`src/rtl/shift_pkg.sv`:
```
// Shared types for the sequential shifter: op encoding, FSM states, op-field width.
// Pure declarations; no timing or flow-control behaviour of its own.
package shift_pkg;

    localparam int OP_W = 3;

    typedef enum logic [OP_W-1:0] {
        OP_SLL = 3'b000,
        OP_SRL = 3'b001,
        OP_SRA = 3'b010,
        OP_ROL = 3'b011,
        OP_ROR = 3'b100
    } op_e;

    typedef enum logic [1:0] {
        ST_IDLE  = 2'd0,
        ST_SHIFT = 2'd1,
        ST_DONE  = 2'd2
    } state_e;

    function automatic logic op_reserved(input logic [OP_W-1:0] op);
        return op > OP_ROR;
    endfunction

    function automatic logic op_rotate(input logic [OP_W-1:0] op);
        return (op == OP_ROL) || (op == OP_ROR);
    endfunction

endpackage

```
`src/rtl/shift_step.sv`:
```
// One 1-bit shift/rotate step; purely combinational, zero latency, no flow control.
// Reserved ops pass the value through with bit-out 0.
module shift_step
    import shift_pkg::*;
#(
    parameter int WIDTH = 8
) (
    input  logic [WIDTH-1:0] i_val,
    input  logic [OP_W-1:0]  i_op,
    output logic [WIDTH-1:0] o_val,
    output logic             o_bit
);

    always_comb begin
        o_val = i_val;
        o_bit = 1'b0;
        case (i_op)
            OP_SLL: begin
                o_bit = i_val[WIDTH-1];
                o_val = {i_val[WIDTH-2:0], 1'b0};
            end
            OP_SRL: begin
                o_bit = i_val[0];
                o_val = {1'b0, i_val[WIDTH-1:1]};
            end
            OP_SRA: begin
                o_bit = i_val[0];
                o_val = {i_val[WIDTH-1], i_val[WIDTH-1:1]};
            end
            OP_ROL: begin
                o_bit = i_val[WIDTH-1];
                o_val = {i_val[WIDTH-2:0], i_val[WIDTH-1]};
            end
            OP_ROR: begin
                o_bit = i_val[0];
                o_val = {i_val[0], i_val[WIDTH-1:1]};
            end
            default: begin
                o_val = i_val;
                o_bit = 1'b0;
            end
        endcase
    end

endmodule

```
`src/rtl/seq_shift_unit.sv`:
```
// Iterative shifter, one bit per cycle: result valid N+1 cycles after accept (N = effective amount).
// Result held in DONE until out_ready_i; new requests only accepted from IDLE.
module seq_shift_unit
    import shift_pkg::*;
#(
    parameter int WIDTH = 8,
    parameter int AMT_W = 8
) (
    input  logic             clk_i,
    input  logic             rst_ni,
    input  logic             in_valid_i,
    output logic             in_ready_o,
    input  logic [WIDTH-1:0] a_i,
    input  logic [AMT_W-1:0] b_i,
    input  logic [OP_W-1:0]  op_i,
    output logic             out_valid_o,
    input  logic             out_ready_i,
    output logic [WIDTH-1:0] result_o,
    output logic             carry_o,
    output logic             op_err_o
);

    localparam int CNT_W = $clog2(WIDTH + 1);

    state_e           r_state;
    state_e           w_state_nxt;
    logic [WIDTH-1:0] r_val;
    logic [OP_W-1:0]  r_op;
    logic [CNT_W-1:0] r_cnt;
    logic             r_carry;
    logic             r_err;

    logic [31:0]      w_b_ext;
    logic [CNT_W-1:0] w_amt;
    logic [WIDTH-1:0] w_step_val;
    logic             w_step_bit;

    // Shifts saturate at WIDTH so over-range amounts still clear/sign-fill; rotates wrap.
    always_comb begin
        w_b_ext = 32'(b_i);
        w_amt   = '0;
        if (op_reserved(op_i)) begin
            w_amt = '0;
        end else if (op_rotate(op_i)) begin
            w_amt = CNT_W'(w_b_ext % WIDTH);
        end else if (w_b_ext >= WIDTH) begin
            w_amt = CNT_W'(WIDTH);
        end else begin
            w_amt = CNT_W'(w_b_ext);
        end
    end

    shift_step #(
        .WIDTH (WIDTH)
    ) u_step (
        .i_val (r_val),
        .i_op  (r_op),
        .o_val (w_step_val),
        .o_bit (w_step_bit)
    );

    always_comb begin
        w_state_nxt = r_state;
        case (r_state)
            ST_IDLE:  if (in_valid_i) w_state_nxt = (w_amt == '0) ? ST_DONE : ST_SHIFT;
            ST_SHIFT: if (r_cnt == CNT_W'(1)) w_state_nxt = ST_DONE;
            ST_DONE:  if (out_ready_i) w_state_nxt = ST_IDLE;
            default:  w_state_nxt = ST_IDLE;
        endcase
    end

    always_ff @(posedge clk_i) begin
        if (!rst_ni) begin
            r_state <= ST_IDLE;
            r_val   <= '0;
            r_op    <= '0;
            r_cnt   <= '0;
            r_carry <= 1'b0;
            r_err   <= 1'b0;
        end else begin
            r_state <= w_state_nxt;
            case (r_state)
                ST_IDLE: begin
                    if (in_valid_i) begin
                        r_val   <= a_i;
                        r_op    <= op_i;
                        r_cnt   <= w_amt;
                        r_carry <= 1'b0;
                        r_err   <= op_reserved(op_i);
                    end
                end
                ST_SHIFT: begin
                    r_val   <= w_step_val;
                    r_carry <= w_step_bit;
                    r_cnt   <= r_cnt - CNT_W'(1);
                end
                default: ;
            endcase
        end
    end

    assign in_ready_o  = (r_state == ST_IDLE);
    assign out_valid_o = (r_state == ST_DONE);
    assign result_o    = r_val;
    assign carry_o     = r_carry;
    assign op_err_o    = r_err;

endmodule

```
`config.mk`:
```
export PLATFORM = asap7
export DESIGN_NAME = seq_shift_unit
export DESIGN_NICKNAME = d
export VERILOG_FILES = /design/src/rtl/shift_pkg.sv /design/src/rtl/shift_step.sv /design/src/rtl/seq_shift_unit.sv
export SDC_FILE = /design/constraint.sdc
export NUM_CORES = 1
export LEC_CHECK = 0
export ABC_CLOCK_PERIOD_IN_PS = 155
export BUFFER_PORTS_ARGS = -buffer_cell BUFx2_ASAP7_75t_R
export CORE_MARGIN = 1
export CORE_UTILIZATION = 40
export CORNER = BC
export DETAILED_ROUTE_END_ITERATION = 10
export HOLD_SLACK_MARGIN = 2.0
export PLACE_DENSITY = 0.65
export SYNTH_ARGS = -nofsm -noshare
export SYNTH_HDL_FRONTEND = slang
export SYNTH_SLANG_ARGS = --single-unit
```
`constraint.sdc`:
```
# times in ps, capacitances in fF
create_clock -name clk_i -period 155 [get_ports clk_i]
set_input_delay 23.25 -clock clk_i [delete_from_list [all_inputs] [get_ports clk_i]]
set_output_delay 23.25 -clock clk_i [all_outputs]
set_load 1 [all_outputs]
```
## Word level (Yosys, flattened, before mapping)

Index checks and enable logic that the tools add are counted.

- Input port bits: 23
- Output and inout port bits: 12
- RAM bits: 0
- Memory bits (read-only): 0
- Latch bits: 0
- Memories: 0
- Register bits after elaboration: 19

- Order comparisons: 2
- Multiply operators: 0
- Eq/ne operators: 15
- Mux-type cells: 16
- Reduce and logical (&&, ||, !) cells: 12
- Add/sub/neg operators: 1
- Bitwise gates (word level): 0
- Divide/modulo/power cells: 0
- Shift operators: 0

Operators by type and width:

| operator | count |
|---|---|
| $pmux 8 s5 | 1 |
| $mux 4 | 4 |
| $pmux 8 s2 | 1 |
| $eq 3x2->1 const B | 3 |
| $ge 8x4->1 const B | 1 |
| $mux 2 | 4 |
| $mux 8 | 1 |
| $pmux 4 s2 | 1 |
| $eq 3x3->1 const B | 2 |
| $ne 2x2->1 const B | 3 |
| $ne 6x1->1 const B | 1 |
| $pmux 2 s3 | 1 |
| $reduce_and 3->1 | 2 |
| $ne 5x1->1 const B | 1 |
| $eq 4x1->1 const B | 1 |
| $logic_not 4->1 | 1 |
| $pmux 1 s2 | 2 |
| $reduce_and 2->1 | 2 |
| $reduce_and 4->1 | 1 |
| $sub 4x1->4 const B | 1 |
| $eq 3x1->1 const B | 1 |
| $gt 3x3->1 const B | 1 |
| $logic_not 3->1 | 1 |
| $reduce_or 3->1 | 1 |
| 8 further kinds | 8 |

## Depth between registers and ports, before layout

Gate-level depths: netlist of run 1.

- Depth in word-level cells: 8
- Depth in mapped cells: 6
- Depth with buffers taken out: 4

## Modules after synthesis

A second synthesis of run 1 with hierarchy kept.

- Cell total of the unflattened synthesis: 185
- Area total of the unflattened synthesis: 23.051 µm²

By module, submodules not included:

| module | area each (µm²) | times used | cells an instance | sequential area each (µm²) |
|---|---|---|---|---|
| seq_shift_unit | 15.499 | 1 | 129 | 5.540 |
| shift_step | 7.552 | 1 | 56 | 0.000 |

## Worst setup path after synthesis of run 1

Ideal clock, no wire load.

- Path type: register -> register
- From: reg r_state[0]
- To: reg r_cnt[0]
- Path buffers: 2
- Cell stages (with the launch flop): 7
- Slack: -2.5 ps
- Required time: 140.0 ps
- Period minus slack after synthesis: 157.5 ps
- Arrival: 142.5 ps
- Path through: DFFHQNx1 > BUFx4f > INVx4 > OA21x2 > BUFx4f > AND5x1 > OA21x2

- Cells in the longest elaborated chain, start to end: 3
- Elaborated cells on any way between the ends: 6
- Classes of those cells: eq/ne (2); mux (1); reduce/logical (3)

Ends and longest elaborated chain:

| item | RTL line | RTL |
|---|---|---|
| from (decl) | seq_shift_unit.sv:25 | `state_e r_state;` |
| from (signal assigned) | seq_shift_unit.sv:81 | `r_state <= w_state_nxt;` |
| $eq 2x1->1 or $logic_not 2->1 (tied branches) | seq_shift_unit.sv:82 | `case (r_state)` |
| $reduce_bool 2->1 (no source line) or $ne 2x2->1 (tied branches) | - |  |
| $reduce_and 2->1 (no source line) | - |  |
| to (signal assigned) | seq_shift_unit.sv:87 | `r_cnt <= w_amt;` |
| to (signal assigned) | seq_shift_unit.sv:95 | `r_cnt <= r_cnt - CNT_W'(1);` |
| to (decl) | seq_shift_unit.sv:29 | `logic [CNT_W-1:0] r_cnt;` |

Several ways; a longest one is shown, not always the timed one.
A chain may end at the register's enable or synchronous reset.

## Worst setup path after layout of run 1

- From: reg r_state[1]
- To: out out_valid_o

- Cells in the longest elaborated chain, start to end: 1

Ends and longest elaborated chain:

| item | RTL line | RTL |
|---|---|---|
| $eq 2x2->1 | seq_shift_unit.sv:103 | `assign out_valid_o = (r_state == ST_DONE);` |
| to (decl) | seq_shift_unit.sv:16 | `output logic out_valid_o,` |

Every way passes these cells.

==> metrics.cfg, run 1 <==
[placement]
portBuffers=34
postPlaceCellArea_um2=25.0
gp_congestion=0.525
dp_hpwl_um=368

[clock_network]
cts_buffer_depth=2
h-tree-depth=1
numClockSinks=19
cts_tree=done
clkTransAtPathRegs_ps=26
cts-hold-fix-buffers=0
cts-root-buf=BUFx2
numCtsBuffers=3
clock_latency_ps=34

[timing]
min_period_ps=158
maxSlewHeadroom=0.854
max_freq_mhz=6340
hold_viol_final=0
setup_viol=1
slew_viol_final=0
layout_setup_ws_ps=-2.73
fin_tns_setup_ps=-2.73
min_period_over_period=1.02
grt_setup_unrepaired=true
worst_slew_pin_slew_ps=46.7
clock_skew_ps=2.17

[yosys]
syn-num-nets=185
ys_ff_latch=19
yosysWarningCount=1
synth_compound_area_frac=0.357
synth-main-ff-cell=DFFHQNx1
async_flop_share=0
synth_top_area_share=0.277
synth_xor_area_frac=0.0168
synthCells=162
synth.distinct_cells=32
yosys-top-cells-count=DFFHQNx1, INVx1, NAND2x1, OA211x2
synthTopCellsByArea=DFFHQNx1, OA211x2, AOI211x1, NAND2x1, AND2x2
yosysTopAreaCell=DFFHQNx1
synth_comb_area_leader=compound AO/OA/AOI/OAI gates
yosysMostFrequentCell=DFFHQNx1
synth_seq_area_share=0.277
avgSynthCellArea_um2=0.123
synth_fa_ha_area_frac=0
syn_area_um2=20.0
post_synth_and_or_nand_nor_area_fraction=0.252

[setup_path]
path_class=flop to primary output
required_ps=132
setup.worst_path.end_class=primary output
cp_max_fo=3
arrival_ps=134
worstSetupStartpointType=flop

[global_route]
grt_max_degree=21
grt_pass1_wl_um=759
first_global_vias=1736
track_usage=0.0738
grt_overflow=0

[run]
cap_violations=0

[finish]
post-route-cell-area_um2=26.3
final_nets=242
final_layout_size_suffix_gt1_frac=0.523
areaGrowthSynthToFinish_pct=31.3
fin_util=0.554
nFillCells=261
diodes=0

[floorplanning]
rows=25
start_util=0.422
die_w_um=9.07
design.die.area_um2=82.3
die_h_um=9.07
coreArea_um2=47.4
pin_count=35

[min_path]
worst_hold_path_type=input pin to flop

[route]
viasPerCell=6.78
drc_errors=0
drt_wl_total_um=486
via_count=1818
drtIter0Drc=29
ant_nets=0
wl_per_cell_um=1.81
dr.pass1.iters=4

[status]
violations=setup timing
status=finished, violations left

[power]
powerDensity_nw_per_um2=29000
max-vdd-ir-drop_uv=5410
total_power_mw=0.763
p_leak_nw=17.1

critical path, stage by stage, from the launching register on:
cell      delay, ps
DFFHQNx1         46
INVx1            11
BUFx3            16
AND2x4           15
BUFx6f           11
per-stage QoR:
| stage | hold WS [ps] | cells | setup slack, ps |
|---|---|---|---|
| after floorplan | 34.3 | 162 | 0.322 |
| after global placement | 49.7 | 255 | -5.94 |
| after detailed placement | 50.2 | 255 | -8.59 |
| after CTS | 10.4 | 265 | -3.14 |
| after global routing | 9.25 | 268 | -5.75 |
| final | 10.8 | 268 | -2.73 |
path summary, 6_finish.rpt:
kind / to / from / slack [ps] / cells past startpoint
worst max-delay path: out_valid_o / r_state[1]$_SDFFE_PN0P_ / -3 / 4
worst min register to register: op_err_o$_SDFFE_PN0P_ / op_err_o$_SDFFE_PN0P_ / 53 / 2
worst min-delay path: r_op[0]$_SDFFE_PN0P_ / op_i[0] / 11 / 2
worst max register to register: r_cnt[1]$_SDFFE_PN0P_ / r_state[1]$_SDFFE_PN0P_ / 0.4 / 5
final cells by class:
class | count | area, um^2 | share of cell area
well taps | 50 | 1.46 | 0.0555
flip-flops and latches | 19 | 5.54 | 0.211
repair buffers | 62 | 5.44 | 0.207
multi-input cells | 115 | 12.7 | 0.484
inverters | 18 | 0.831 | 0.0316
clock buffers | 4 | 0.292 | 0.0111
placed cells by master, fill, tap and decap left out, drive strengths merged:
master,synthesis,routed
AND2,10,10
AOI211,6,6
AO221,2,2
OR5,1,1
AND3,10,10
OR2,3,3
AND4,4,4
BUF,11,66
NAND3,1,1
XOR2,1,1
NOR2,5,5
AO32,5,5
AOI21,3,3
OA211,12,12
OAI21,3,3
DFFHQN,19,19
OR3,3,3
AND5,2,2
INV,18,18
NOR3,1,1
AO33,6,6
OR4,2,2
OA21,6,7
NAND2,12,12
AO21,13,13
XNOR2,1,1
OA31,2,2
what timing repair did:
item	CTS	global route
resized for setup	1	5
setup buffers	6	2
pin swaps	0	21
setup endpoints to repair	9	14
cloned	0	1
sequential cells by signal (all words and copies together), names as in the netlist:
| register | count |
|---|---|
| op_err_o | 1 |
| result_o | 8 |
| r_cnt | 4 |
| r_state | 2 |
| r_op | 3 |
| carry_o | 1 |
power breakdown:
part | total [mW] | switching (mW) | internal [mW]
registers | 0.259 | 0.0284 | 0.230
clock network | 0.0968 | 0.0622 | 0.0346
logic | 0.407 | 0.184 | 0.223
total | 0.763 | 0.274 | 0.488
cells by family (layout without fill, tap and decap cells):
kind of cell	after synthesis	after routing
compound gates	58	59
simple gates	54	54
buf+inv	29	84
flops	19	19
xor+xnor	2	2
metal layers:
metal	up-vias	global-route usage	share of wire	wire, um
M7	-	0	0	0
M6	0	0	0	0
M5	0	0.0249	0.043	21
M4	24	0.0181	0.097	47
M3	120	0.148	0.50	241
M2	960	0.165	0.36	176
M1	714	-	-	-
Power figures use the tool's default switching activity.
==> run 2, diff against run 1 <==
SETUP_SLACK_MARGIN = 40.0   (was default)
TNS_END_PERCENT = 1   (was default)
==> run 2 against run 1 <==
- the flow still finishes with violations (setup timing)
- critical path depth did not move
- utilization up 0.83 points
- routed wire length fell by 1.6%
- combinational power is 2% higher
- non-clock buffer count shrank 3
- register-to-register slack lost 4 ps
- power up 6.8%
==> metrics.cfg, run 2 (synthesis results as in run 1) <==
[power]
clkPwrFrac=0.165
p_seq_frac=0.324
pwr-share-comb=0.511
internal_power_mw=0.533
switching_share=0.346
p_leak_nw=17.6
max-vdd-ir-drop_uv=5650
p_sw_mw=0.282
powerDensity_nw_per_um2=30500

[floorplanning]
rows=25
pin_count=35
coreArea_um2=47.4
die_h_um=9.07
design.die.area_um2=82.3
die_w_um=9.07
start_util=0.422

[finish]
diodes=0
final_cell_mix=BUFx2, BUFx3, DFFHQNx1, INVx1, OA211x2
largest_reg_flops=8
areaGrowthSynthToFinish_pct=33.3
final_layout_size_suffix_gt1_frac=0.551
final_nets=238
fin_util=0.563

[timing]
hold_viol_final=0
layout_setup_ws_ps=-4.07
setup_viol=10
max_freq_mhz=6290
maxSlewHeadroom=0.860
clock_skew_ps=3.11
worst_slew_pin_slew_ps=44.8
fin_tns_setup_ps=-20.0
min_period_ps=159
slew_viol_final=0
grt_setup_unrepaired=true
min_period_over_period=1.03

[clock_network]
h-tree-depth=1
cts_buffer_depth=2
cts-hold-fix-buffers=0
cts_tree=done
numCtsBuffers=3
cts-root-buf=BUFx2
clkTransAtPathRegs_ps=28
numClockSinks=19
clock_latency_ps=35

[status]
violations=setup timing
status=finished, violations left

[route]
ant_nets=0
drc_errors=0
wl_per_cell_um=1.81
dr.pass1.iters=3
viasPerCell=6.79
via_count=1792
drt_wl_total_um=478
drtIter0Drc=48

[setup_path]
arrival_ps=136
path_class=flop to primary output
setup.worst_path.end_class=primary output
required_ps=132
r2r-start=r_state[0]$_SDFFE_PN0P_
startpoint=r_state[1]$_SDFFE_PN0P_
cp_max_fo=3
worstSetupStartpointType=flop

[global_route]
grt_max_degree=21
first_global_vias=1648
track_usage=0.0758
grt_pass1_wl_um=771
grt_overflow=0

[placement]
gp_congestion=0.506
portBuffers=34
dp_hpwl_um=373

[min_path]
worst_hold_path_type=input pin to flop
min_from=op_i[2]

[run]
cap_violations=0

==> run 2: area by class of cell <==
cell class | count | area [um^2]
clock buffers | 4 | 0.452
fillers | 235 | 20.7
inverters | 18 | 0.904
multi-input cells | 114 | 12.9
flip-flops and latches | 19 | 5.58
well taps | 50 | 1.46
repair buffers | 59 | 5.38
==> run 2: worst max-delay path: stages, from the launching register on <==
cell and delay [ps]:
DFFHQNx2 50, INVx2 11, BUFx6f 14, AND2x4 13, BUFx6f 11
==> run 2: final timing paths <==
path                         endpoint  slack (ps)  depth (start not counted)
max                       out_valid_o          -4                          4
max reg2reg  result_o[7]$_SDFFE_PN0P_          -4                          5
min              r_op[2]$_SDFFE_PN0P_          10                          2
min reg2reg     op_err_o$_SDFFE_PN0P_          53                          2
==> run 2: repair_timing <==
item	4_1_cts	5_1_grt
gates resized for setup	24	4
pin swaps	23	8
cloned	0	0
endpoints found under the setup margin	31	31
setup buffers	3	0
==> run 2: power by group through the flow <==
stage	Combinational (mW)	Sequential [mW]	Clock (mW)
6_report	0.416	0.264	0.135
5_1_grt	0.432	0.266	0.140
4_1_cts	0.412	0.263	0.136
3_5_place_dp	0.386	0.269	0
3_3_place_gp	0.382	0.268	0
2_1_floorplan	0.298	0.261	0
==> run 2: metrics by stage <==
stage	hold WS, ps	total power [mW]	cell area (um^2)	std cells	setup slack (ps)
final	10.2	0.815	26.7	264	-4.07
after global routing	9.97	0.838	26.7	264	-8.21
after detailed placement	49.6	0.655	25.2	257	-6.14
after floorplan	34.3	0.559	20.3	162	1.80
after CTS	9.52	0.811	26.6	264	-3.22
after global placement	49.2	0.650	25.2	257	-4.65
==> run 2: metal layers <==
| metal | up-vias | global-route usage | routed length [um] |
|---|---|---|---|
| M7 | - | 0 | 0 |
| M6 | 0 | 0 | 0 |
| M5 | 0 | 0.0168 | 20 |
| M4 | 21 | 0.0259 | 49 |
| M3 | 128 | 0.149 | 227 |
| M2 | 937 | 0.175 | 182 |
| M1 | 706 | - | - |
==> run 3, diff against run 2 <==
ABC_CLOCK_PERIOD_IN_PS = 195   (was 155)
GPL_TIMING_DRIVEN = 0   (was default)
PLACE_DENSITY = default   (was 0.65)
clock period = 195 ps   (was 155 ps; I/O delays follow)
==> run 3 against run 2 <==
- largest cell class unchanged
- critical endpoint is now r_cnt[0]$_SDFFE_PN0P_
- count of clock-buffer cells in the layout is the same
- the run now ends clean
- first-iteration DRC count decreased by 21%
- final cell count decreased by 3.8%
- register-to-register slack gained 36 ps
- non-clock buffer count fell by 10
- sequential power is 23% lower
- clock power fell by 44%
==> metrics.cfg, run 3 (synthesis results as in run 1) <==
[status]
status=completed

[floorplanning]
pin_count=35
die_w_um=9.07
rows=25
die_h_um=9.07
coreArea_um2=47.4
design.die.area_um2=82.3
start_util=0.422

[finish]
nFillCells=277
largest_reg_flops=8
diodes=0
final_cell_mix=BUFx2, DFFHQNx1, INVx1, NAND2x1, OA211x2
post-route-cell-area_um2=25.0
areaGrowthSynthToFinish_pct=25.1
final_cells=254
final_nets=228
final_layout_size_suffix_gt1_frac=0.485
final_common_cell=BUFx2

[min_path]
min_from=op_i[2]
worst_hold_path_type=input pin to flop

[setup_path]
setup.worst_path.end_class=flop
path_class=flop to flop
cp_max_fo=10
r2r-start=r_state[0]$_SDFFE_PN0P_
required_ps=223
worstSetupStartpointType=flop
arrival_ps=190
startpoint=r_state[0]$_SDFFE_PN0P_

[route]
wl_m3_um=209
ant_nets=0
top_layer_used=M5
drt_wl_total_um=461
via_count=1757
drc_errors=0
wl_per_cell_um=1.81
viasPerCell=6.92
dr.pass1.iters=4
dr_wl_m4_um=58
wl_m2_um=178
drtIter0Drc=38

[global_route]
grt_pass1_wl_um=739
grt_max_degree=11
first_global_vias=1641
grt_overflow=0
track_usage=0.0718

[power]
powerDensity_nw_per_um2=23300
p_leak_nw=15.8
max-vdd-ir-drop_uv=4610

[clock_network]
h-tree-depth=1
clock_latency_ps=35
cts_tree=done
clkTransAtPathRegs_ps=25
numClockSinks=19
cts-root-buf=BUFx2
cts_buffer_depth=2
numCtsBuffers=3

[placement]
gp_congestion=0.487
dpl.cell_count=245
portBuffers=33
postPlaceCellArea_um2=23.9
dp_hpwl_um=345

[timing]
fin_tns_setup_ps=0
hold_viol_final=0
grt_setup_unrepaired=true
worst_slew_pin_slew_ps=52.8
setup_viol=0
maxSlewHeadroom=0.835
slew_viol_final=0
max_freq_mhz=6150
clock_skew_ps=2.23
min_period_over_period=0.834
min_period_ps=163

[run]
cap_violations=0

run 3: worst paths after layout:
| path | endpoint | slack, ps | depth (start not counted) |
|---|---|---|---|
| worst max-delay path | r_cnt[0]$_SDFFE_PN0P_ | 32 | 6 |
| worst max register to register | r_cnt[0]$_SDFFE_PN0P_ | 32 | 6 |
| worst min register to register | op_err_o$_SDFFE_PN0P_ | 53 | 2 |
| worst min-delay path | r_op[2]$_SDFFE_PN0P_ | 16 | 2 |
run 3: metrics by stage:
step / worst slack [ps] / util / power, mW / hold WS [ps]
2_1_floorplan: 39.2 / - / 0.443 / 40.3
3_3_place_gp: 26.9 / 0.505 / 0.492 / 51.2
3_5_place_dp: 26.5 / 0.505 / 0.494 / 51.6
4_1_cts: 33.6 / 0.528 / 0.584 / 15.3
5_1_grt: 27.9 / 0.528 / 0.602 / 14.9
6_report: 32.4 / 0.528 / 0.582 / 16.0
run 3: report_power, final:
part,leakage [nW],internal (mW),switching [mW]
clock network,0.174,0.0275,0.0486
registers,3.08,0.183,0.0203
logic,12.5,0.161,0.142
run 3: repair_timing:
item,in CTS,in global routing
hold buffers,0,0
resized for setup,9,0
endpoints found under the setup margin,11,14
setup buffers,5,0
pin swaps,3,0
run 3: metal layers:
metal / track usage / vias to the layer above
M7: 0 / -
M6: 0 / 0
M3: 0.134 / 124
M2: 0.175 / 927
M1: - / 684
M5: 0.0173 / 0
M4: 0.0228 / 22
run 3: worst max-delay path: stages, from the launching register on:
cell      delay (ps)
DFFHQNx1          41
BUFx6f            18
INVx4             10
OA21x2            20
BUFx6f            17
AND5x1            30
OA21x2            16
run 3: layout make-up:
class / instances / area [um^2] / area share
sequential: 19 / 5.54 / 0.221
inverter: 18 / 0.846 / 0.0338
timing repair buffer: 38 / 2.95 / 0.118
clock buffer: 4 / 0.292 / 0.0117
buffer: 11 / 1.36 / 0.0542
multi-input combinational: 114 / 12.6 / 0.503
tap: 50 / 1.46 / 0.0583
